--- src/rtl/piezo_arbiter.sv ---
`default_nettype none
// ============================================================================
//  Module   : piezo_arbiter
//  Purpose  : Three-channel arbiter for a single piezo tone generator. ch0 is
//             the alert channel: it has absolute priority, preempts ch1/ch2
//             immediately and is never preempted itself. ch1 and ch2 share the
//             generator round-robin, and an owner is rotated out only after it
//             has played for MIN_HOLD cycles. All outputs are registered.
//  Ports    : clk            - sole clock, rising edge
//             rst            - asynchronous active-high reset
//             req[2:0]       - per-channel request (ch0 = alert)
//             tones[71:0]    - channel i switch period at [24*i+23:24*i]
//             grant[2:0]     - one-hot grant to the owner, zero when idle
//             tone[23:0]     - switch period of the owner, zero when idle
//             output_enable  - tone generator enable
//             active_ch[1:0] - encoded owner, 3 when no owner
//  Options  : PIEZO_ARBITER_GAP_EN - when defined, every owner switch passes
//             through GAP_CYCLES cycles of silence before the next owner is
//             chosen; otherwise the switch is PLAY->PLAY on the next edge.
//  Revision : 1.0 - initial release
// ============================================================================
module piezo_arbiter #(
    parameter int MIN_HOLD   = 33000,
    parameter int GAP_CYCLES = 3300
) (
    input  logic        clk,
    input  logic        rst,
    input  logic [2:0]  req,
    input  logic [71:0] tones,
    output logic [2:0]  grant,
    output logic [23:0] tone,
    output logic        output_enable,
    output logic [1:0]  active_ch
);

    localparam int c_hold_w = (MIN_HOLD > 0) ? $clog2(MIN_HOLD + 1) : 1;
    localparam int c_gap_w  = (GAP_CYCLES > 1) ? $clog2(GAP_CYCLES) : 1;

    // The cycle being completed counts toward the hold, so an owner is rotated
    // out on the edge that ends its MIN_HOLD-th cycle of play.
    localparam logic [c_hold_w-1:0] c_hold_max  = c_hold_w'(MIN_HOLD);
    localparam logic [c_hold_w-1:0] c_hold_last = c_hold_w'((MIN_HOLD > 0) ? MIN_HOLD - 1 : 0);
    localparam logic [c_gap_w-1:0]  c_gap_last  = c_gap_w'((GAP_CYCLES > 0) ? GAP_CYCLES - 1 : 0);
    localparam logic [1:0]          c_no_owner  = 2'd3;

    typedef enum logic [1:0] {
        ST_IDLE = 2'd0,
        ST_PLAY = 2'd1,
        ST_GAP  = 2'd2
    } state_t;

    state_t                r_state;
    logic [1:0]            r_owner;
    logic [1:0]            r_rr_last;
    logic [c_hold_w-1:0]   r_hold_cnt;
    logic [c_gap_w-1:0]    r_gap_cnt;
    logic [2:0]            r_grant;
    logic [23:0]           r_tone;
    logic                  r_oe;
    logic [1:0]            r_active_ch;

    state_t                w_state_nxt;
    logic [1:0]            w_owner_nxt;
    logic [1:0]            w_rr_last_nxt;
    logic [c_hold_w-1:0]   w_hold_nxt;
    logic [c_gap_w-1:0]    w_gap_nxt;
    logic [1:0]            w_pick;
    logic                  w_owner_req;
    logic                  w_peer_req;
    logic                  w_hold_done;
    logic                  w_switch;
    logic                  w_go_play;
    logic [1:0]            w_go_owner;
    logic [2:0]            w_grant_nxt;
    logic [23:0]           w_tone_nxt;
    logic                  w_oe_nxt;
    logic [1:0]            w_active_nxt;

    // Winner selection: ch0 first, then the ch1/ch2 requester that follows
    // the last round-robin owner. Returns 3 when nobody requests.
    function automatic logic [1:0] pick_winner(input logic [2:0] r, input logic [1:0] last);
        logic [1:0] win;
        win = c_no_owner;
        if (r[0]) begin
            win = 2'd0;
        end else if (last == 2'd1) begin
            if (r[2])      win = 2'd2;
            else if (r[1]) win = 2'd1;
        end else begin
            if (r[1])      win = 2'd1;
            else if (r[2]) win = 2'd2;
        end
        return win;
    endfunction

    function automatic logic [23:0] tone_of(input logic [1:0] ch, input logic [71:0] t);
        logic [23:0] v;
        case (ch)
            2'd0:    v = t[23:0];
            2'd1:    v = t[47:24];
            2'd2:    v = t[71:48];
            default: v = 24'd0;
        endcase
        return v;
    endfunction

    assign w_pick      = pick_winner(req, r_rr_last);
    assign w_hold_done = (r_hold_cnt >= c_hold_last);

    always_comb begin
        w_owner_req = 1'b0;
        w_peer_req  = 1'b0;
        case (r_owner)
            2'd0: w_owner_req = req[0];
            2'd1: begin
                w_owner_req = req[1];
                w_peer_req  = req[2];
            end
            2'd2: begin
                w_owner_req = req[2];
                w_peer_req  = req[1];
            end
            default: w_owner_req = 1'b0;
        endcase
    end

    // Next-state logic
    always_comb begin
        w_state_nxt   = r_state;
        w_owner_nxt   = r_owner;
        w_rr_last_nxt = r_rr_last;
        w_hold_nxt    = r_hold_cnt;
        w_gap_nxt     = r_gap_cnt;
        w_switch      = 1'b0;
        w_go_play     = 1'b0;
        w_go_owner    = r_owner;

        case (r_state)
            ST_IDLE: begin
                if (w_pick != c_no_owner) begin
                    w_go_play  = 1'b1;
                    w_go_owner = w_pick;
                end
            end

            ST_PLAY: begin
                if (!w_owner_req) begin
                    // Release: hand over if anyone else waits, else go quiet.
                    if (req != 3'b000) begin
                        w_switch = 1'b1;
                    end else begin
                        w_state_nxt = ST_IDLE;
                        w_owner_nxt = c_no_owner;
                    end
                end else if (r_owner != 2'd0 && req[0]) begin
                    w_switch = 1'b1;
                end else if (r_owner != 2'd0 && w_peer_req && w_hold_done) begin
                    w_switch = 1'b1;
                end else if (r_hold_cnt != c_hold_max) begin
                    w_hold_nxt = r_hold_cnt + 1'b1;
                end
            end

            ST_GAP: begin
                if (r_gap_cnt == c_gap_last) begin
                    if (w_pick != c_no_owner) begin
                        w_go_play  = 1'b1;
                        w_go_owner = w_pick;
                    end else begin
                        w_state_nxt = ST_IDLE;
                        w_owner_nxt = c_no_owner;
                    end
                end else begin
                    w_gap_nxt = r_gap_cnt + 1'b1;
                end
            end

            default: begin
                w_state_nxt = ST_IDLE;
                w_owner_nxt = c_no_owner;
            end
        endcase

        // While a ch1/ch2 owner holds, r_rr_last equals that owner, so the
        // winner picked here is always the party that caused the switch.
        if (w_switch) begin
`ifdef PIEZO_ARBITER_GAP_EN
            w_state_nxt = ST_GAP;
            w_owner_nxt = c_no_owner;
            w_gap_nxt   = '0;
`else
            w_go_play  = 1'b1;
            w_go_owner = w_pick;
`endif
        end

        if (w_go_play) begin
            w_state_nxt = ST_PLAY;
            w_owner_nxt = w_go_owner;
            w_hold_nxt  = '0;
            if (w_go_owner != 2'd0) begin
                w_rr_last_nxt = w_go_owner;
            end
        end
    end

    // Output values for the next cycle, derived from the next state so the
    // registered outputs line up with the state register.
    always_comb begin
        w_grant_nxt  = 3'b000;
        w_tone_nxt   = 24'd0;
        w_oe_nxt     = 1'b0;
        w_active_nxt = c_no_owner;
        if (w_state_nxt == ST_PLAY) begin
            case (w_owner_nxt)
                2'd0:    w_grant_nxt = 3'b001;
                2'd1:    w_grant_nxt = 3'b010;
                2'd2:    w_grant_nxt = 3'b100;
                default: w_grant_nxt = 3'b000;
            endcase
            w_tone_nxt   = tone_of(w_owner_nxt, tones);
            w_oe_nxt     = 1'b1;
            w_active_nxt = w_owner_nxt;
        end
    end

    always_ff @(posedge clk or posedge rst) begin
        if (rst) begin
            r_state     <= ST_IDLE;
            r_owner     <= c_no_owner;
            r_rr_last   <= 2'd2;
            r_hold_cnt  <= '0;
            r_gap_cnt   <= '0;
            r_grant     <= 3'b000;
            r_tone      <= 24'd0;
            r_oe        <= 1'b0;
            r_active_ch <= c_no_owner;
        end else begin
            r_state     <= w_state_nxt;
            r_owner     <= w_owner_nxt;
            r_rr_last   <= w_rr_last_nxt;
            r_hold_cnt  <= w_hold_nxt;
            r_gap_cnt   <= w_gap_nxt;
            r_grant     <= w_grant_nxt;
            r_tone      <= w_tone_nxt;
            r_oe        <= w_oe_nxt;
            r_active_ch <= w_active_nxt;
        end
    end

    assign grant         = r_grant;
    assign tone          = r_tone;
    assign output_enable = r_oe;
    assign active_ch     = r_active_ch;

endmodule
`default_nettype wire

--- config.mk ---
export PLATFORM = ihp-sg13g2
export DESIGN_NAME = piezo_arbiter
export DESIGN_NICKNAME = d
export VERILOG_FILES = /design/src/rtl/piezo_arbiter.sv
export SDC_FILE = /design/constraint.sdc
export NUM_CORES = 1
export LEC_CHECK = 0
export ABC_CLOCK_PERIOD_IN_PS = 1600
export BUFFER_PORTS_ARGS = -buffer_cell sg13g2_buf_2
export CAP_MARGIN = 30
export CORE_ASPECT_RATIO = 0.5
export CORE_MARGIN = 20
export CORE_UTILIZATION = 48
export DETAILED_ROUTE_END_ITERATION = 8
export GPL_TIMING_DRIVEN = 0
export HOLD_SLACK_MARGIN = 0.03
export PLACE_DENSITY = 0.9
export SETUP_SLACK_MARGIN = 0.02
export SYNTH_ARGS = -nofsm -noshare
export SYNTH_HDL_FRONTEND = slang
export SYNTH_SLANG_ARGS = --single-unit
--- constraint.sdc ---
create_clock -name clk -period 1.6 [get_ports clk]
set_input_delay 0.08 -clock clk [delete_from_list [all_inputs] [get_ports clk]]
set_output_delay 0.08 -clock clk [all_outputs]
set_load 0.02 [all_outputs]
==> impl_metrics.py <==
metrics = {
    "timing": {
        "finClkSkew_ps": 4.74,
        "final_hold_viol_count": 0,
        "tightest_slew_ps": 311,
        "worst_slack_ps": -383,
        "max_clock_freq_mhz": 504,
        "post-route-min-period_ps": 1980,
        "whs_ps": 55.2,
        "slew_headroom_pct": 87.6,
        "drv_fanout": 1,
        "period_share_pct": 124,
        "maxSlewViolCount": 0,
        "rsz0062_at_grt": "true",
        "setup_viol": 42,
    },
    "detailed_routing": {
        "dr.first_iter.drc_count": 364,
        "route.detailed.wl_per_inst_um": 37.9,
        "drc": 0,
        "dr.pass1.iters": 5,
        "metal4WireLength_um": 2680,
        "wl_metal3_um": 7970,
        "drt-metal2-wl_um": 10700,
        "wl_um": 21500,
        "num_vias": 4020,
        "postRouteAntennaNets": 0,
        "viasPerCell": 7.08,
    },
    "global_routing": {
        "antenna_found_initial": 0,
        "grt_pass1_wl_um": 28400,
        "grt_pass1_vias": 3729,
        "grt_max_degree": 17,
        "grt_usage_pct": 10.6,
        "grt_overflow": 0,
    },
    "cts": {
        "cts_max_level": 4,
        "clkSinkCount": 63,
        "clk_pin_slew_ps": 30,
        "cts_root_buf": "buf_8",
        "cts_tree": "done",
        "cts_buffers": 17,
        "cts_buffer_depth": 2,
        "clock_latency_ps": 290,
    },
    "synthesis": {
        "synth_top_area_share_pct": 49.3,
        "synth-main-ff-cell": "dfrbpq_1",
        "ys_seq_area_share_pct": 49.3,
        "synth_seq_cells": 63,
        "synth_warnings": 1,
        "ys_types": 31,
        "syn_area_per_cell_um2": 17.5,
        "syn_area_mm2": 0.00626,
        "yosys-top-cells-area": "dfrbpq_1, mux2_1, xnor2_1, nor2_1, a21o_1",
        "synth_top_area_cell": "dfrbpq_1",
        "netlist_instances": 358,
        "synth_fp_nets": 435,
    },
    "placed_design": {
        "portBuffers": 106,
        "placed_cells": 491,
        "dp.final_hpwl_um": 10800,
        "post-place-ws_ps": -1060,
        "gp_congestion": 0.562,
    },
    "floorplan": {
        "die-area_mm2": 0.0243,
        "fp-row-count": 20,
        "fp.dieH_um": 121,
        "die_width_um": 202,
        "io_pins": 107,
        "nWellTaps": 0,
        "start_util_pct": 51.4,
        "design.core.area_mm2": 0.0122,
    },
    "power": {
        "power-per-cell-area_mw_per_mm2": 679,
        "p_leak_nw": 289,
        "irDropWorstVdd_v": 0.0259,
    },
    "critical_path": {
        "worstPathRequired_ps": 1750,
        "cp-start-kind": "flop",
        "path_max_fanout": 8,
        "endpoint_kind": "flop",
        "critPathArrivalTime_ps": 2130,
        "path_class": "flop to flop",
    },
    "min_path": {
        "hold_class": "input port to flop",
    },
    "final_layout": {
        "antenna_cells": 0,
        "layout-drive-gt1-share_pct": 34.5,
        "syn2layout_area_growth_pct": 51.3,
        "final_cells": 568,
        "post-route-util_pct": 77.7,
        "fin_nets": 646,
    },
    "run_status": {
        "violations": "max-fanout violations, negative setup slack",
        "status": "finished with violations",
    },
    "flow_run": {
        "drv_cap": 0,
    },
}
-- stage by stage --
step	area (um^2)	total power, W	TNS (ps)
2_1_floorplan	6260	0.00328	0
3_3_place_gp	7220	0.00364	-18040
3_5_place_dp	7420	0.00370	-25040
4_1_cts	9150	0.00617	-6910
5_1_grt	9470	0.00658	-12060
6_report	9470	0.00644	-9680
-- final timing paths --
path                                    from             to  slack [ps]  depth (start not counted)
worst max-delay path              r_owner[0]       tone[21]        -380                         16
worst min-delay path               tones[25]        tone[1]          60                          4
worst max register to register    r_owner[0]       tone[21]        -380                         16
worst min register to register  r_gap_cnt[7]   r_gap_cnt[7]         290                          1
max in group asynchronous                rst       grant[0]         820                          5
min in group asynchronous                rst  r_hold_cnt[4]         210                          3
-- registers in the layout, summed over array words and instances (netlist names) --
name           cells
active_ch          2
grant              3
output_enable      1
r_gap_cnt         12
r_hold_cnt        16
r_owner            2
r_rr_last          2
r_state            1
tone              24
-- routing by layer --
metal   global-route usage [%]  share of wire [%]  up-vias
Metal1                       -                  -     1697
Metal5                       0               0.68        -
Metal3                    14.5                 37      365
Metal4                    1.69                 12       22
Metal2                    28.3                 50     1936
-- repair_timing --
item,in CTS,in global routing
pin swaps,13,16
setup endpoints to repair,51,57
endpoints found under the hold margin,21,0
setup buffers,22,21
hold buffers,21,0
gates resized for setup,57,43
-- layout make-up --
type | count | area (um^2)
plain buffers | 15 | 290
clock buffers | 17 | 749
clock inverters | 1 | 5.44
fillers | 367 | 2720
multi-input cells | 247 | 2850
inverters | 29 | 172
flip-flops and latches | 63 | 3100
repair buffers | 196 | 2310
-- critical path, cell delays in order (launching register included) --
cell,delay (ps)
dfrbpq_2,230
buf_16,90
nand3b_1,140
a221oi_1,230
a221oi_1,100
buf_2,130
buf_1,80
or3_1,130
nand4_1,60
buf_4,140
inv_8,40
buf_8,70
buf_16,80
buf_16,70
buf_16,80
buf_1,60
a21oi_1,90
-- cells by family (layout without fill, tap and decap cells) --
kind of cell	Yosys count	after routing	synth area share [%]
DFF	63	63	49.3
muxes	28	28	8.11
AOI/OAI and AO/OA	51	51	8.63
and+or+nand+nor	140	140	20.1
xor gates and xnor gates	28	28	6.49
buffers and inverters	48	258	7.39
-- where the power goes --
| group | switching, W | internal [W] |
|---|---|---|
| clock | 0.000604 | 0.00149 |
| sequential | 0.0000991 | 0.00247 |
| combinational | 0.000800 | 0.000962 |
-- Yosys cell counts, types with 4 or more instances --
library cell and number:
and3_1 5, nand3b_1 4, nand3_1 13, nor4_1 7, buf_8 6, mux2_1 28
inv_1 28, a21o_1 18, o21ai_1 15, nor3_1 22, a21oi_1 15, nand4_1 6
nor2_1 33, xor2_1 9, nand2_1 31, xnor2_1 19, buf_1 7, dfrbpq_1 63
and2_1 7
-- layout by cell type, fill, tap and decap left out, drive strengths merged, types with 6 or more instances in the layout --
cell and instances:
mux2 28, dlygate4sd3 21, inv 30, nand3 13, and2 7, nor4 8
nand2 31, nand4 6, buf 207, a21oi 15, nor3 22, nor2 33
o21ai 15, dfrbpq 63, xnor2 19, xor2 9, a21o 18
No activity file was read; power rests on OpenSTA's default activity.
